This design was run with a modified .lib file in place of the original IHP SG13G2 PDK's. Gate delays, capacitances and power were changed (see the excerpt below), so these are not the results of the original IHP SG13G2. The PDK's .lef, .gds and wire RC files are unchanged.

[src/rtl/fetch_stage.sv]
// fetch_stage -- instruction fetch stage with IF/ID register and one-entry skid buffer.
//
// Holds the fetch PC, issues instruction-memory reads and loads the IF/ID
// pipeline register. When decode stalls while a read completes, the returned
// word is parked in a skid buffer (HOLD state) and the request is dropped until
// decode frees up. A taken branch from the memory stage overrides everything.
//
// Parameters:
//   RESET_PC      PC value loaded on reset.
// Optional feature:
//   FETCH_STALL_CNT_EN  when defined, stall_cnt counts stall and bubble cycles
//                       (saturating); otherwise stall_cnt is tied to zero.
//
// Ports:
//   clk           clock, all state updates on rising edge
//   reset         synchronous active-high reset
//   imem_req      instruction-memory read request (1 in FETCH, 0 in HOLD)
//   imem_addr     read address (= pc_F)
//   imem_rdata    instruction word, valid when imem_ready=1
//   imem_ready    read data valid this cycle for imem_addr
//   stall_DEC     decode cannot accept a new instruction
//   pcsrc_MEM     branch taken (memory stage)
//   pcbranch_MEM  branch target
//   pc_F          current fetch PC
//   instr_DEC     IF/ID instruction register
//   opcode        instr_DEC[31:26]
//   funct         instr_DEC[5:0]
//   pcplus4_DEC   PC+4 of the instruction in instr_DEC
//   valid_DEC     instr_DEC holds a real instruction
//   stall_cnt     stall/bubble cycle counter

module fetch_stage #(
   parameter logic [31:0] RESET_PC = 32'h0000_0000
) (
   input  logic        clk,
   input  logic        reset,
   output logic        imem_req,
   output logic [31:0] imem_addr,
   input  logic [31:0] imem_rdata,
   input  logic        imem_ready,
   input  logic        stall_DEC,
   input  logic        pcsrc_MEM,
   input  logic [31:0] pcbranch_MEM,
   output logic [31:0] pc_F,
   output logic [31:0] instr_DEC,
   output logic [5:0]  opcode,
   output logic [5:0]  funct,
   output logic [31:0] pcplus4_DEC,
   output logic        valid_DEC,
   output logic [31:0] stall_cnt
);

   typedef enum logic [0:0] {StFetch, StHold} state_e;

   state_e      state_q, state_d;
   logic [31:0] pc_q, pc_d;
   logic [31:0] instr_q, instr_d;
   logic [31:0] pcplus4_q, pcplus4_d;
   logic        valid_q, valid_d;
   logic [31:0] skid_instr_q, skid_instr_d;
   logic [31:0] skid_pcplus4_q, skid_pcplus4_d;

   logic [31:0] pc_plus4;
   logic        bubble;

   // Modulo-2^32 by construction of the 32-bit add.
   assign pc_plus4 = pc_q + 32'd4;

   // Bubble: fetching, no data, decode ready, no redirect overriding it.
   assign bubble = (state_q == StFetch) && !imem_ready && !stall_DEC && !pcsrc_MEM;

   //---------------------------------------------------------------------------
   // State registers
   //---------------------------------------------------------------------------
   always_ff @(posedge clk) begin
      if (reset) begin
         state_q        <= StFetch;
         pc_q           <= RESET_PC;
         instr_q        <= '0;
         pcplus4_q      <= '0;
         valid_q        <= 1'b0;
         skid_instr_q   <= '0;
         skid_pcplus4_q <= '0;
      end else begin
         state_q        <= state_d;
         pc_q           <= pc_d;
         instr_q        <= instr_d;
         pcplus4_q      <= pcplus4_d;
         valid_q        <= valid_d;
         skid_instr_q   <= skid_instr_d;
         skid_pcplus4_q <= skid_pcplus4_d;
      end
   end

   //---------------------------------------------------------------------------
   // Next-state logic
   //---------------------------------------------------------------------------
   always_comb begin
      state_d        = state_q;
      pc_d           = pc_q;
      instr_d        = instr_q;
      pcplus4_d      = pcplus4_q;
      valid_d        = valid_q;
      skid_instr_d   = skid_instr_q;
      skid_pcplus4_d = skid_pcplus4_q;

      if (pcsrc_MEM) begin
         // Redirect wins over stall; any returned or buffered word is dropped.
         state_d        = StFetch;
         pc_d           = pcbranch_MEM;
         instr_d        = '0;
         pcplus4_d      = '0;
         valid_d        = 1'b0;
         skid_instr_d   = '0;
         skid_pcplus4_d = '0;
      end else begin
         unique case (state_q)
            StFetch: begin
               if (imem_ready && !stall_DEC) begin
                  instr_d   = imem_rdata;
                  pcplus4_d = pc_plus4;
                  valid_d   = 1'b1;
                  pc_d      = pc_plus4;
               end else if (imem_ready && stall_DEC) begin
                  // Decode busy: park the word, IF/ID and PC hold.
                  skid_instr_d   = imem_rdata;
                  skid_pcplus4_d = pc_plus4;
                  state_d        = StHold;
               end else if (!imem_ready && !stall_DEC) begin
                  instr_d = '0;
                  valid_d = 1'b0;
               end
               // !imem_ready && stall_DEC: everything holds.
            end
            StHold: begin
               if (!stall_DEC) begin
                  instr_d   = skid_instr_q;
                  pcplus4_d = skid_pcplus4_q;
                  valid_d   = 1'b1;
                  pc_d      = skid_pcplus4_q;
                  state_d   = StFetch;
               end
            end
            default: begin
               state_d = StFetch;
            end
         endcase
      end
   end

   //---------------------------------------------------------------------------
   // Outputs
   //---------------------------------------------------------------------------
   assign imem_req    = (state_q == StFetch);
   assign imem_addr   = pc_q;
   assign pc_F        = pc_q;
   assign instr_DEC   = instr_q;
   assign pcplus4_DEC = pcplus4_q;
   assign valid_DEC   = valid_q;
   assign opcode      = instr_q[31:26];
   assign funct       = instr_q[5:0];

`ifdef FETCH_STALL_CNT_EN
   logic [31:0] stall_cnt_q;

   always_ff @(posedge clk) begin
      if (reset) begin
         stall_cnt_q <= '0;
      end else if ((stall_DEC || bubble) && (stall_cnt_q != 32'hFFFF_FFFF)) begin
         stall_cnt_q <= stall_cnt_q + 32'd1;
      end
   end

   assign stall_cnt = stall_cnt_q;
`else
   assign stall_cnt = 32'd0;

   // Bubble detect only feeds the counter.
   logic unused_bubble;
   assign unused_bubble = bubble;
`endif

endmodule

[config.mk]
export PLATFORM = ihp-sg13g2
export DESIGN_NAME = fetch_stage
export DESIGN_NICKNAME = d
export VERILOG_FILES = /design/src/rtl/fetch_stage.sv
export SDC_FILE = /design/constraint.sdc
export NUM_CORES = 1
export LEC_CHECK = 0
export BUFFER_PORTS_ARGS = -buffer_cell sg13g2_buf_2
export CELL_PAD_IN_SITES_DETAIL_PLACEMENT = 0
export CELL_PAD_IN_SITES_GLOBAL_PLACEMENT = 1
export CORE_UTILIZATION = 42
export DETAILED_ROUTE_END_ITERATION = 16
export GPL_ROUTABILITY_DRIVEN = 0
export GPL_TIMING_DRIVEN = 0
export LIB_FILES = /design/modified/sg13g2_stdcell_typ_1p20V_25C.lib
export PLACE_DENSITY = 0.8
export REMOVE_ABC_BUFFERS = 1
export SETUP_SLACK_MARGIN = 0.02
export SLEW_MARGIN = 10
export SYNTH_ARGS = -nofsm -noshare
export SYNTH_HDL_FRONTEND = slang
export SYNTH_SLANG_ARGS = --single-unit
[constraint.sdc]
create_clock -name clk -period 3.3 [get_ports clk]
set_clock_uncertainty 0.15 [all_clocks]
set_input_delay 0.66 -clock clk [delete_from_list [all_inputs] [get_ports clk]]
set_output_delay 0.66 -clock clk [all_outputs]
set_load 0.05 [all_outputs]
[ihp-sg13g2_excerpts/config.mk]
# From ihp-sg13g2/config.mk (excerpt)
# The design's config.mk overrides what is set with ?=.
export DONT_USE_CELLS += \
sg13g2_lgcp_1 \
sg13g2_sighold \
sg13g2_slgcp_1 \
sg13g2_dfrbp_2
export IO_PLACER_V ?= Metal2
export IO_PLACER_H ?= Metal3
export CORE_MARGIN ?= 17.5
export PLACE_DENSITY ?= 0.65
export MIN_ROUTING_LAYER    ?= Metal2
export MAX_ROUTING_LAYER    ?= Metal5
[ihp-sg13g2_excerpts/tech.lef]
# From ihp-sg13g2/lef/sg13g2_tech.lef (excerpt)
LAYER Metal1
  TYPE ROUTING ;
  DIRECTION HORIZONTAL ;
  PITCH 0.42 ;
  WIDTH 0.16 ;
END Metal1
LAYER Metal2
  TYPE ROUTING ;
  DIRECTION VERTICAL ;
  PITCH 0.48 ;
  WIDTH 0.20 ;
END Metal2
LAYER Metal3
  TYPE ROUTING ;
  DIRECTION HORIZONTAL ;
  PITCH 0.42 ;
  WIDTH 0.20 ;
END Metal3
LAYER Metal4
  TYPE ROUTING ;
  DIRECTION VERTICAL ;
  PITCH 0.48 ;
  WIDTH 0.20 ;
END Metal4
LAYER Metal5
  TYPE ROUTING ;
  DIRECTION HORIZONTAL ;
  PITCH 0.42 ;
  WIDTH 0.20 ;
END Metal5
# From ihp-sg13g2/lef/sg13g2_stdcell.lef (excerpt)
SITE CoreSite
  CLASS CORE ;
  SIZE 0.48 BY 3.78 ;
END CoreSite
[ihp-sg13g2_excerpts/setRC.tcl]
# From ihp-sg13g2/setRC.tcl (excerpt)
# kohm/um and pF/um, for estimates until the routed wires are extracted.
set_layer_rc -layer Metal2 -resistance 2.53519E-03 -capacitance 1.69121E-04
set_layer_rc -layer Metal3 -resistance 1.54329E-03 -capacitance 1.82832E-04
set_layer_rc -layer Metal4 -resistance 6.31424E-04 -capacitance 1.66454E-04
set_layer_rc -layer Metal5 -resistance 6.84051E-04 -capacitance 8.57431E-05
set_wire_rc -signal -resistance 2.07259E-03 -capacitance 1.73072E-04
set_wire_rc -clock -resistance 2.48603E-03 -capacitance 1.44812E-04
[ihp-sg13g2_excerpts/modified/cells.lib]
/* modified .lib (not the original values) */
/* Excerpt of the modified library that the flow read. It holds, for a selection of cell families,
   the type with the most total area after synthesis. It also covers part of the worst setup path
   after layout. Some of that path's arcs have their delay table, with only the index points near
   the path's slews and loads. Further tables are examples, with their first few index points only.
   Other cells, attributes and tables are omitted. */
/* /design/modified/sg13g2_stdcell_typ_1p20V_25C.lib (modified) */
library (sg13g2_stdcell_typ_1p20V_25C) {
  delay_model : table_lookup;
  capacitive_load_unit (1,pf);
  leakage_power_unit : "1pW";
  time_unit : "1ns";
  voltage_unit : "1V";
  nom_voltage : 1.2;
  power_lut_template (POWER_7x7ds1) {
    variable_1 : input_transition_time;
    variable_2 : total_output_net_capacitance;
  }
  lu_table_template (TIMING_DELAY_7x7ds1) {
    variable_1 : input_net_transition;
    variable_2 : total_output_net_capacitance;
  }
  power_lut_template (passive_POWER_7x1ds1) {
    variable_1 : input_transition_time;
  }
  cell (sg13g2_a21oi_1) {
    area : 9.072;
    cell_leakage_power : 323.97;
    pin (Y) {
      direction : "output";
      function : "!((A1*A2)+B1)";
      max_capacitance : 0.3;
      timing () {
        related_pin : "A1";
        timing_sense : negative_unate;
        timing_type : combinational;
        cell_rise (TIMING_DELAY_7x7ds1) {
          index_1 ("0.0186, 0.0966, 0.174, 0.3294");
          index_2 ("0.001, 0.0234");
          values ( \
            "0.0492557, 0.187638", \
            "0.0762802, 0.22172", \
            "0.0910734, 0.250375", \
            "0.109453, 0.300908" \
          );
        }
      }
    }
    pin (A1) {
      direction : "input";
      capacitance : 0.00213988;
    }
    pin (A2) {
      direction : "input";
      capacitance : 0.00216514;
    }
    pin (B1) {
      direction : "input";
      capacitance : 0.00204359;
    }
  }
  cell (sg13g2_and2_1) {
    area : 9.072;
    cell_leakage_power : 377.051;
    pin (X) {
      direction : "output";
      function : "(A*B)";
      max_capacitance : 0.3;
      timing () {
        related_pin : "A";
        timing_sense : positive_unate;
        timing_type : combinational;
        cell_rise (TIMING_DELAY_7x7ds1) {
          index_1 ("0.0186, 0.0966");
          index_2 ("0.001, 0.0234");
          values ( \
            "0.0775681, 0.158046", \
            "0.11523, 0.196847" \
          );
        }
      }
    }
    pin (A) {
      direction : "input";
      capacitance : 0.00251713;
    }
    pin (B) {
      direction : "input";
      capacitance : 0.00251076;
    }
  }
  cell (sg13g2_buf_1) {
    area : 7.2576;
    cell_leakage_power : 314.403;
    pin (X) {
      direction : "output";
      function : "A";
      max_capacitance : 0.3;
      timing () {
        related_pin : "A";
        timing_sense : positive_unate;
        timing_type : combinational;
        cell_rise (TIMING_DELAY_7x7ds1) {
          index_1 ("0.0966, 0.174");
          index_2 ("0.001, 0.0234, 0.039, 0.0648, 0.108");
          values ( \
            "0.123632, 0.22235, 0.287384, 0.394388, 0.573686", \
            "0.154644, 0.254461, 0.319371, 0.426556, 0.605613" \
          );
        }
      }
      internal_power () {
        related_pin : "A";
        rise_power (POWER_7x7ds1) {
          index_1 ("0.0186, 0.0966, 0.174");
          index_2 ("0.001, 0.0234");
          values ( \
            "0.0100574, 0.010779", \
            "0.00957977, 0.0101712", \
            "0.00964663, 0.0100805" \
          );
        }
      }
    }
    pin (A) {
      direction : "input";
      capacitance : 0.00239919;
    }
  }
  cell (sg13g2_dfrbpq_1) {
    area : 48.9888;
    cell_leakage_power : 801.51;
    pin (Q) {
      direction : "output";
      function : "IQ";
      max_capacitance : 0.3;
      timing () {
        related_pin : "CLK";
        timing_sense : non_unate;
        timing_type : rising_edge;
        cell_rise (TIMING_DELAY_7x7ds1) {
          index_1 ("0.0186, 0.0966");
          index_2 ("0.001, 0.0234, 0.039");
          values ( \
            "0.271983, 0.385507, 0.460877", \
            "0.337356, 0.451881, 0.527453" \
          );
        }
      }
    }
    pin (CLK) {
      direction : "input";
      capacitance : 0.00196647;
      internal_power () {
        rise_power (passive_POWER_7x1ds1) {
          index_1 ("0.0186, 0.0966, 0.174");
          values ( \
            "0.01889, 0.0182295, 0.0182746" \
          );
        }
      }
    }
    pin (D) {
      direction : "input";
      capacitance : 0.00100793;
    }
    pin (RESET_B) {
      direction : "input";
      capacitance : 0.00361153;
    }
    ff (IQ,IQN) {
      clear : "RESET_B'";
      clocked_on : "CLK";
      next_state : "D";
    }
  }
  cell (sg13g2_inv_1) {
    area : 5.4432;
    cell_leakage_power : 97.0249;
    pin (Y) {
      direction : "output";
      function : "!(A)";
      max_capacitance : 0.3;
      timing () {
        related_pin : "A";
        timing_sense : negative_unate;
        timing_type : combinational;
        cell_fall (TIMING_DELAY_7x7ds1) {
          index_1 ("0.174, 0.3294, 0.6408");
          index_2 ("0.0234, 0.039, 0.0648");
          values ( \
            "0.161009, 0.207942, 0.275449", \
            "0.21501, 0.275555, 0.357485", \
            "0.294778, 0.376813, 0.485134" \
          );
        }
      }
    }
    pin (A) {
      direction : "input";
      capacitance : 0.00266673;
    }
  }
  cell (sg13g2_mux2_1) {
    area : 18.144;
    cell_leakage_power : 482.824;
    pin (X) {
      direction : "output";
      function : "(!S*A0)+(S*A1)";
      max_capacitance : 0.3;
      timing () {
        related_pin : "A0";
        timing_sense : positive_unate;
        timing_type : combinational;
        cell_rise (TIMING_DELAY_7x7ds1) {
          index_1 ("0.0186, 0.0966, 0.174");
          index_2 ("0.001, 0.0234, 0.039");
          values ( \
            "0.0762072, 0.144328, 0.187146", \
            "0.110464, 0.178905, 0.221816", \
            "0.133775, 0.203078, 0.246127" \
          );
        }
      }
    }
    pin (A0) {
      direction : "input";
      capacitance : 0.00225225;
    }
    pin (A1) {
      direction : "input";
      capacitance : 0.00233653;
    }
    pin (S) {
      direction : "input";
      capacitance : 0.00409075;
    }
  }
  cell (sg13g2_nand2_1) {
    area : 7.2576;
    cell_leakage_power : 151.117;
    pin (Y) {
      direction : "output";
      function : "!(A*B)";
      max_capacitance : 0.3;
      internal_power () {
        related_pin : "B";
        rise_power (POWER_7x7ds1) {
          index_1 ("0.0186, 0.0966");
          index_2 ("0.001, 0.0234");
          values ( \
            "0.0035294, 0.00379634", \
            "0.00325338, 0.00355004" \
          );
        }
      }
    }
    pin (A) {
      direction : "input";
      capacitance : 0.00294365;
    }
    pin (B) {
      direction : "input";
      capacitance : 0.00303768;
    }
  }
  cell (sg13g2_nand3_1) {
    area : 9.072;
    pin (Y) {
      direction : "output";
      function : "!(A*B*C)";
      max_capacitance : 0.3;
      timing () {
        related_pin : "C";
        timing_sense : negative_unate;
        timing_type : combinational;
        cell_rise (TIMING_DELAY_7x7ds1) {
          index_1 ("0.0186, 0.0966, 0.174");
          index_2 ("0.001, 0.0234, 0.039");
          values ( \
            "0.0489631, 0.149595, 0.217528", \
            "0.0963356, 0.217764, 0.28711", \
            "0.123676, 0.273309, 0.349449" \
          );
        }
      }
    }
    pin (A) {
      direction : "input";
      capacitance : 0.00293737;
    }
    pin (B) {
      direction : "input";
      capacitance : 0.00306968;
    }
    pin (C) {
      direction : "input";
      capacitance : 0.00303875;
    }
  }
  cell (sg13g2_nor2_1) {
    area : 7.2576;
    cell_leakage_power : 138.482;
    pin (Y) {
      direction : "output";
      function : "!(A+B)";
      max_capacitance : 0.3;
      timing () {
        related_pin : "A";
        timing_sense : negative_unate;
        timing_type : combinational;
        cell_rise (TIMING_DELAY_7x7ds1) {
          index_1 ("0.0186, 0.0966, 0.174");
          index_2 ("0.001, 0.0234, 0.039");
          values ( \
            "0.0738283, 0.304334, 0.462345", \
            "0.115475, 0.35911, 0.517653", \
            "0.138104, 0.406905, 0.56747" \
          );
        }
      }
    }
    pin (A) {
      direction : "input";
      capacitance : 0.00282783;
    }
    pin (B) {
      direction : "input";
      capacitance : 0.00271473;
    }
  }
  cell (sg13g2_o21ai_1) {
    area : 9.072;
    cell_leakage_power : 181.095;
    pin (Y) {
      direction : "output";
      function : "!((A1+A2)*B1)";
      max_capacitance : 0.3;
      timing () {
        related_pin : "A1";
        timing_sense : negative_unate;
        timing_type : combinational;
        cell_rise (TIMING_DELAY_7x7ds1) {
          index_1 ("0.0186, 0.0966");
          index_2 ("0.001, 0.0234");
          values ( \
            "0.0681783, 0.2281", \
            "0.0972553, 0.261153" \
          );
        }
      }
    }
    pin (A1) {
      direction : "input";
      capacitance : 0.00313554;
    }
    pin (A2) {
      direction : "input";
      capacitance : 0.00310676;
    }
    pin (B1) {
      direction : "input";
      capacitance : 0.00298496;
    }
  }
  cell (sg13g2_or2_1) {
    area : 9.072;
    cell_leakage_power : 206.811;
    pin (X) {
      direction : "output";
      function : "(A+B)";
      max_capacitance : 0.3;
      timing () {
        related_pin : "B";
        timing_sense : positive_unate;
        timing_type : combinational;
        cell_fall (TIMING_DELAY_7x7ds1) {
          index_1 ("0.0186, 0.0966, 0.174");
          index_2 ("0.001, 0.0234");
          values ( \
            "0.089457, 0.156827", \
            "0.122696, 0.190966", \
            "0.146271, 0.216116" \
          );
        }
      }
    }
    pin (A) {
      direction : "input";
      capacitance : 0.00264156;
    }
    pin (B) {
      direction : "input";
      capacitance : 0.00245792;
    }
  }
  cell (sg13g2_tiehi) {
    area : 7.2576;
    cell_leakage_power : 83.0345;
    pin (L_HI) {
      direction : "output";
      function : "1";
    }
  }
  cell (sg13g2_xnor2_1) {
    area : 14.5152;
    cell_leakage_power : 469.388;
    pin (Y) {
      direction : "output";
      function : "!(A^B)";
      max_capacitance : 0.3;
      timing () {
        related_pin : "A";
        timing_sense : non_unate;
        timing_type : combinational;
        cell_rise (TIMING_DELAY_7x7ds1) {
          index_1 ("0.0186, 0.0966, 0.174");
          index_2 ("0.001, 0.0234, 0.039");
          values ( \
            "0.0990009, 0.339275, 0.502952", \
            "0.149127, 0.397821, 0.56216", \
            "0.180266, 0.448388, 0.614146" \
          );
        }
      }
    }
    pin (A) {
      direction : "input";
      capacitance : 0.00410391;
    }
    pin (B) {
      direction : "input";
      capacitance : 0.00371447;
    }
  }
}
(results with the modified .lib)
* Yosys cells after proc, flatten, opt, wreduce, memory -nomap -nowiden *
Cells that the tools add are included.
Widths: inputs -> output; s select.

word-level totals
  logic and storage cells = 44
  input port bits = 69
  output and inout port bits = 174
  bits in registers = 162

cells by class
  reduce and logical (&&, ||, !) cells = 10
  add/subtract/negate cells = 1
  eq/ne operators = 6
  bitwise operators = 2
  mux-type cells = 18

operators by type and width
  cell                   number
  $mux 32                7
  $pmux 32 s2            2
  $add 32x3->32 const B  1
  $mux 1                 7
  $ne 3x1->1 const B     2
  $ne 3x3->1 const B     2
  $reduce_and 3->1       2
  $pmux 1 s2             2
  $reduce_and 2->1       2
  $logic_and 1x1->1      3
  $logic_not 1->1        2
  $ne 2x1->1 const B     1
  $ne 2x2->1 const B     1
  $not 1->1              2
  $reduce_or 2->1        1

* Depth between registers and ports, before layout *
  depth in word-level cells = 6
  gate-level depth with buffers = 8
  gate-level depth less buffers = 5

* Worst setup path after synthesis *
No wires, ideal clock.

  path type = register to register
  start point = register pc_q[2], in the netlist imem_addr[2]
  end point = register pcplus4_q[26], in the netlist pcplus4_DEC[26]
  path slack = 308 ps
  period minus slack after synthesis = 2992 ps
  path buffers = 2
  library setup time = 234 ps
  data required time = 2916 ps
  cell stages (with the launch flop) = 8
  arrival = 2607 ps
  path through = dfrbpq_1 buf_8 nand4_1 buf_4 nor4_2 nand4_1 xor2_1 o21ai_1

on the way
  word-level cells in the longest chain between the ends = 3

RTL lines
  item                    line  text
  from (decl)             56    logic [31:0] pc_q, pc_d;
  from (signal assigned)  86    pc_q <= pc_d;
  $add 32x3->32           67    assign pc_plus4 = pc_q + 32'd4;
  $mux 32                 119   if (imem_ready && !stall_DEC) begin
  $pmux 32 s2             117   unique case (state_q)
  to (signal assigned)    88    pcplus4_q <= pcplus4_d;
  to (decl)               58    logic [31:0] pcplus4_q, pcplus4_d;

No other way between the ends. The select of a mux whose other input is x is not followed.
A chain may end at the register's enable or synchronous reset.

* Worst setup path in the final report *
  start point = input port stall_DEC
  end point = register pc_q[19], in the netlist imem_addr[19]

on the way
  word-level cells in the longest chain between the ends = 4
  elaborated cells between the ends (all ways) = 5
  those cells by class = 2 x eq/ne; 3 x reduce/logical

RTL lines
  item                          line  text
  from (decl)                   41    input logic stall_DEC,
  $logic_not 1->1               --
  $logic_and 1x1->1             119
  $ne 3x1->1 (no line)          --
  $reduce_and 2->1 (no line) *  --

Every way passes the cells marked *; elsewhere a longest branch is shown, timed or not.

* The excerpt's cells in the synthesized netlist *
instances and area
  cell                           number  area (um^2)
  dfrbpq_1                       162     7936.2
  buf_1                          155     1124.9
  nand2_1                        147     1066.9
  o21ai_1                        72      653.2
  a21oi_1                        66      598.8
  nor2_1                         64      464.5
  xnor2_1                        18      261.3
  nand3_1                        20      181.4
  mux2_1                         7       127.0
  or2_1                          12      108.9
  and2_1                         10      90.7
  inv_1                          10      54.4
  tiehi                          1       7.3
  types not in the excerpt (17)  232     2634.6
  all cells                      976     15310.0

* Worst setup path after layout, arc by arc *
Extracted parasitics: loads include the wires, and delays are computed at the effective capacitance, not at the whole load.

start of the path
  path type = input to register
  arrival at the input port = 0.6600 ns

arcs
  cell     pins     transitions   wire delay to the input (ns)  input slew (ns)  fanout  load capacitance (pF)  cell delay (ns)  output arrival (ns)
  buf_2    A to X   rise to rise  0.0000                        0.0001           3       0.0312                 0.1384           0.7985
  buf_1    A to X   rise to rise  0.0010                        0.1076           8       0.0422                 0.3043           1.1037
  inv_1    A to Y   rise to fall  0.0013                        0.2634           3       0.0250                 0.1976           1.3025
  buf_1    A to X   fall to fall  0.0000                        0.1388           8       0.0517                 0.3229           1.6254
  buf_2    A to X   fall to fall  0.0009                        0.2452           8       0.0433                 0.2951           1.9214
  a21oi_1  A1 to Y  fall to rise  0.0007                        0.1245           1       0.0089                 0.1346           2.0568
  buf_1    A to X   rise to rise  0.0001                        0.1303           4       0.0345                 0.2825           2.3394
  buf_2    A to X   rise to rise  0.0001                        0.2183           8       0.0589                 0.3250           2.6645
  buf_2    A to X   rise to rise  0.0008                        0.1902           8       0.0436                 0.2815           2.9468
  a22oi_1  B1 to Y  rise to fall  0.0011                        0.1488           1       0.0081                 0.1180           3.0658
  or2_1    B to X   fall to fall  0.0001                        0.1159           1       0.0032                 0.1354           3.2014
  nand3_1  C to Y   fall to rise  0.0000                        0.0340           1       0.0017                 0.0615           3.2630

at the end point
  arrival = 3.2630 ns
  data required time = 3.5386 ns
  path slack = 0.2757 ns

(results with the modified .lib)
==> results_tabular.tex <==
\begin{tabular}{lr}
\hline
Metric & Value \\
\hline
\multicolumn{2}{l}{\textbf{Routing}} \\
\quad Average wire per cell in the routed design & 28.24 um \\
\quad Average via count per standard cell & between 5 and 6 \\
\quad Count of vias placed by the detailed router & between 7000 and 8000 \\
\quad Sum of routed wire length over all layers & just under 40000 um \\
\quad Metal2 wire length & approximately 20000 um \\
\quad \# DRC & 0 \\
\quad DRT antenna net count & 0 \\
\quad Number of DRC violations after detailed-routing iteration 0 & between 300 and 400 \\
\quad Wire length on Metal4 & approximately 930 um \\
\quad Wire length on Metal3 & 18420 um \\
\quad First drt pass iteration count & 4 \\
\multicolumn{2}{l}{\textbf{Power}} \\
\quad Clock power share & 37.8\% \\
\quad Power Density & roughly 420 nW/um\^{}2 \\
\quad Leak Pwr & between 1.5 and 2 uW \\
\quad Sequential share of power & 55.6\% \\
\quad Switching Power & 996.5 uW \\
\quad Part of the total power dissipated in combinational logic & under 10\% \\
\quad Internal power of the cells & $\sim$7400 uW \\
\quad Net switching share of the total power & around an eighth \\
\quad Maximum vdd drop & slightly above 9 mV \\
\multicolumn{2}{l}{\textbf{CTS}} \\
\quad TritonCTS clock tree & built \\
\quad Count of clock tree sinks & approximately 160 \\
\quad TritonCTS Buffers & between 40 and 50 \\
\quad Number of buffers between clock root and the deepest sink & 3 \\
\quad Root cell of the clock tree & buf\_8 \\
\quad Clock insertion delay at the later pin of the skew report & 0.61 ns \\
\quad CTS clk-pin slew, worst paths & around 0.04 ns \\
\quad Number of hold buffers added after CTS & 0 \\
\quad H-Tree Depth & 5 \\
\multicolumn{2}{l}{\textbf{STA}} \\
\quad RSZ-0062 raised after global routing & false \\
\quad Setup ws final & around 0.28 ns \\
\quad Final Setup Violations & 0 \\
\quad Post-route minimum period & 3.024 ns \\
\quad Share of the clock period used by the worst path after layout & between 90\% and 100\% \\
\quad Slew Limit Fails & 0 \\
\quad Max\_slew headroom & between 70\% and 80\% \\
\quad Total count of hold-check failures in the final report & 0 \\
\quad Max-fanout violation count & 1 \\
\quad Worst Max-Slew Pin Slew & between 0.5 and 0.6 ns \\
\quad Top achievable clock speed & roughly 0.33 GHz \\
\multicolumn{2}{l}{\textbf{Floorplan}} \\
\quad Tap cells & 0 \\
\quad Starting utilization of the core area & a little over two fifths \\
\quad Vertical die dimension & 225.9 um \\
\quad Die Area & a little over 50000 um\^{}2 \\
\quad Core Rows & 50 \\
\quad Area of the core & 36020 um\^{}2 \\
\quad Count of pins on the block boundary & between 200 and 250 \\
\quad Die X-Extent & between 200 and 250 um \\
\multicolumn{2}{l}{\textbf{Setup path}} \\
\quad Cell at the slowest stage of the critical path & buf\_1 \\
\quad Type of the setup path with the least slack & primary input to flip-flop \\
\quad Crit-path most repeated cell & buf\_2 \\
\quad Critical path endpoint & imem\_addr[19]\$\_SDFFE\_PP0P\_ \\
\quad Cells along the critical path & buf\_2 > buf\_1 > inv\_1 > buf\_1 > buf\_2 > a21oi\_1 > buf\_1 > buf\_2 > buf\_2 > a22oi\_1 > or2\_1 > nand3\_1 \\
\quad Largest delay share family, worst path & buffers and inverters \\
\quad Flop2flop setup slack & around 0.29 ns \\
\quad Endpoint arrival time on the critical path & roughly 3.3 ns \\
\quad FF-to-FF Start & state\_q\$\_SDFF\_PP0\_ \\
\quad CP max FO & 8 \\
\quad Worst reg2reg path depth & 10 \\
\quad Levels on crit path & 12 \\
\quad Stage delay of the slowest cell on the critical path & 0.32 ns \\
\quad Critical path origin & stall\_DEC \\
\quad WP data required & between 3 and 4 ns \\
\quad Reg2Reg Capture Point & skid\_pcplus4\_q[19]\$\_SDFFE\_PP0P\_ \\
\quad Startpoint type of the worst setup path & primary input \\
\quad Sort of element at the end of the critical path & flip-flop \\
\quad Critical path buffers and inverters & 8 \\
\multicolumn{2}{l}{\textbf{Placed design}} \\
\quad DPL Wire Length & about 31000 um \\
\quad Number of input and output port buffers inserted & 210 \\
\quad Pre-CTS setup slack & -0.8706 ns \\
\multicolumn{2}{l}{\textbf{Global routing}} \\
\quad Number of antenna violations at the first check in global routing & 0 \\
\quad Maximum number of pins on one net before global-route repair & 17 \\
\quad All-layer global routing usage & between 10\% and 20\% \\
\quad Global route overflow & 0 \\
\quad Global-route wire length before repair & a little under 60000 um \\
\quad Via count of the first global-routing pass & 8197 \\
\multicolumn{2}{l}{\textbf{Final layout}} \\
\quad Layout cell share with drive strength beyond 1 & between 20\% and 30\% \\
\quad Number of nets in the layout & around 1500 \\
\quad Number of antenna cells inserted & 0 \\
\quad Area growth syn-to-layout & 30.00\% \\
\quad Final Core Density & around 55\% \\
\multicolumn{2}{l}{\textbf{Synthesis}} \\
\quad Synthesized-area fraction occupied by and/or/nand/nor cells & 19.82\% \\
\quad Synthesized area divided by synthesized cell count & roughly 16 um\^{}2 \\
\quad Compound-gate portion of the synthesized area & between 10\% and 20\% \\
\quad Cell area after synthesis & 15310 um\^{}2 \\
\quad Fraction of the yosys area taken by sequential cells & between 50 and 60\% \\
\quad Distinct cell type count of the synthesized netlist & 30 \\
\quad Number of synthesized register bits & around 160 \\
\quad Cells after Synth & between 900 and 1000 \\
\quad Dominant combinational cell family by area after synthesis & simple AND/OR/NAND/NOR gates \\
\quad Area share of the leading cell type in the synthesized netlist & 51.84\% \\
\quad Top FF cell, synth & dfrbpq\_1 \\
\quad Share of cell area taken by muxes after synthesis & 0.8296\% \\
\quad Cell taking the most area after synthesis & dfrbpq\_1 \\
\quad Cell types occupying the most area after synthesis & dfrbpq\_1, buf\_1, nand2\_1 \\
\quad Number of warnings printed during yosys synthesis & 1 \\
\quad Xor/xnor share of the synthesized area & roughly 3.4\% \\
\multicolumn{2}{l}{\textbf{Run status}} \\
\quad Run status & finished with violations \\
\quad Violated checks & max-fanout violations \\
\multicolumn{2}{l}{\textbf{Job}} \\
\quad Number of max-cap violations & 0 \\
\multicolumn{2}{l}{\textbf{Min path}} \\
\quad Worst min path class & primary input to flip-flop \\
\hline
\end{tabular}
-- cell usage after synthesis (4+ instances only) --
master    count
nor2_1       64
a21o_1       14
and4_1        5
or2_1        12
and3_1        4
nand2b_1      6
xor2_1       18
and2_1       10
inv_1        10
nor2b_1      35
buf_2         4
mux2_1        7
o21ai_1      72
nor4_1        4
buf_1       155
a221oi_1     33
nand4_1      15
dfrbpq_1    162
nand2_1     147
xnor2_1      18
nand3_1      20
a22oi_1      46
nor3_1       41
a21oi_1      66
-- worst min-delay path: stages --
cell and delay, ns:
buf_2 0.09, nand2_1 0.05, a21oi_1 0.05
-- routing by layer --
metal,track usage (%),part of all wire (%),vias to the layer above
Metal1,-,-,4057
Metal2,24.13,51,3526
Metal3,17.03,47,119
Metal4,0.1887,2.4,0
Metal5,0,0,-
-- final cells by class --
class / instances / area [um^2]
fillers: 2046 / 16110
flip-flops and latches: 162 / 7936
multi-input cells: 640 / 6118
repair buffers: 335 / 2870
clock buffers: 51 / 1519
tie cells: 194 / 1408
inverters: 10 / 54.43
-- registers in the layout (all words and copies together), names as in the netlist --
| name | cells |
|---|---|
| imem_addr | 32 |
| instr_DEC | 32 |
| valid_DEC | 1 |
| state_q | 1 |
| skid_instr_q | 32 |
| pcplus4_DEC | 32 |
| skid_pcplus4_q | 32 |
-- placed cells by master, fill, tap and decap left out, types with 12 or more instances in the layout --
| cell type | n |
|---|---|
| nor3_1 | 39 |
| nor2_1 | 63 |
| a221oi_1 | 33 |
| xor2_1 | 18 |
| or2_1 | 12 |
| dfrbpq_1 | 162 |
| o21ai_1 | 72 |
| tiehi | 162 |
| buf_16 | 16 |
| nand4_1 | 15 |
| nand3_1 | 20 |
| buf_8 | 33 |
| nor2b_1 | 34 |
| a21o_1 | 14 |
| xnor2_1 | 18 |
| a21oi_1 | 66 |
| tielo | 32 |
| buf_1 | 104 |
| a22oi_1 | 46 |
| buf_2 | 230 |
| nand2_1 | 146 |
-- metrics by stage --
stage	power, uW	instance area [um^2]	hold slack (ns)	cells	TNS (ns)
CTS	8459	19830	0.1216	1388	0
global route	8604	19910	0.1155	1392	0
floorplan	5063	15490	0.2989	1006	-44.62
detailed placement	5298	18250	0.3132	1333	-38.94
global placement	5270	17400	0.3071	1216	-310.30
finish	8446	19910	0.1548	1392	0
-- repair_timing --
item / in CTS / in global routing
cloned: 0 / 0
setup buffers: 4 / 4
hold endpoints to repair: 0 / 0
endpoints found under the setup margin: 43 / 65
gates resized for setup: 8 / 18
pin swaps: 3 / 2
-- kinds of logic after synthesis --
logic type / after synthesis
muxes: 7
and+or+nand+nor: 366
xor gates and xnor gates: 36
buffers and inverters: 172
DFF: 162
other: 2
AOI/OAI and AO/OA: 231
-- worst min-delay path by stage --
stage,from,to,slack (ns),depth (start not counted)
after global placement,pcplus4_DEC[14]$_SDFFE_PP0P_,pcplus4_DEC[14]$_SDFFE_PP0P_,0.31,1
after CTS,imem_rdata[24],skid_instr_q[24]$_SDFFE_PP0P_,0.12,3
final,imem_rdata[24],skid_instr_q[24]$_SDFFE_PP0P_,0.15,3
after global routing,imem_rdata[18],skid_instr_q[18]$_SDFFE_PP0P_,0.12,3
after detailed placement,pcplus4_DEC[12]$_SDFFE_PP0P_,pcplus4_DEC[12]$_SDFFE_PP0P_,0.31,1
after floorplan,skid_instr_q[0]$_SDFFE_PP0P_,skid_instr_q[0]$_SDFFE_PP0P_,0.30,2
-- power by group through the flow --
stage	sequential, uW	clock (uW)	combinational, uW
finish	4690	3190	558
floorplan	4860	0	199
global route	4700	3310	599
global placement	4760	0	507
CTS	4690	3210	552
detailed placement	4750	0	549
Power figures use the tool's default switching activity.
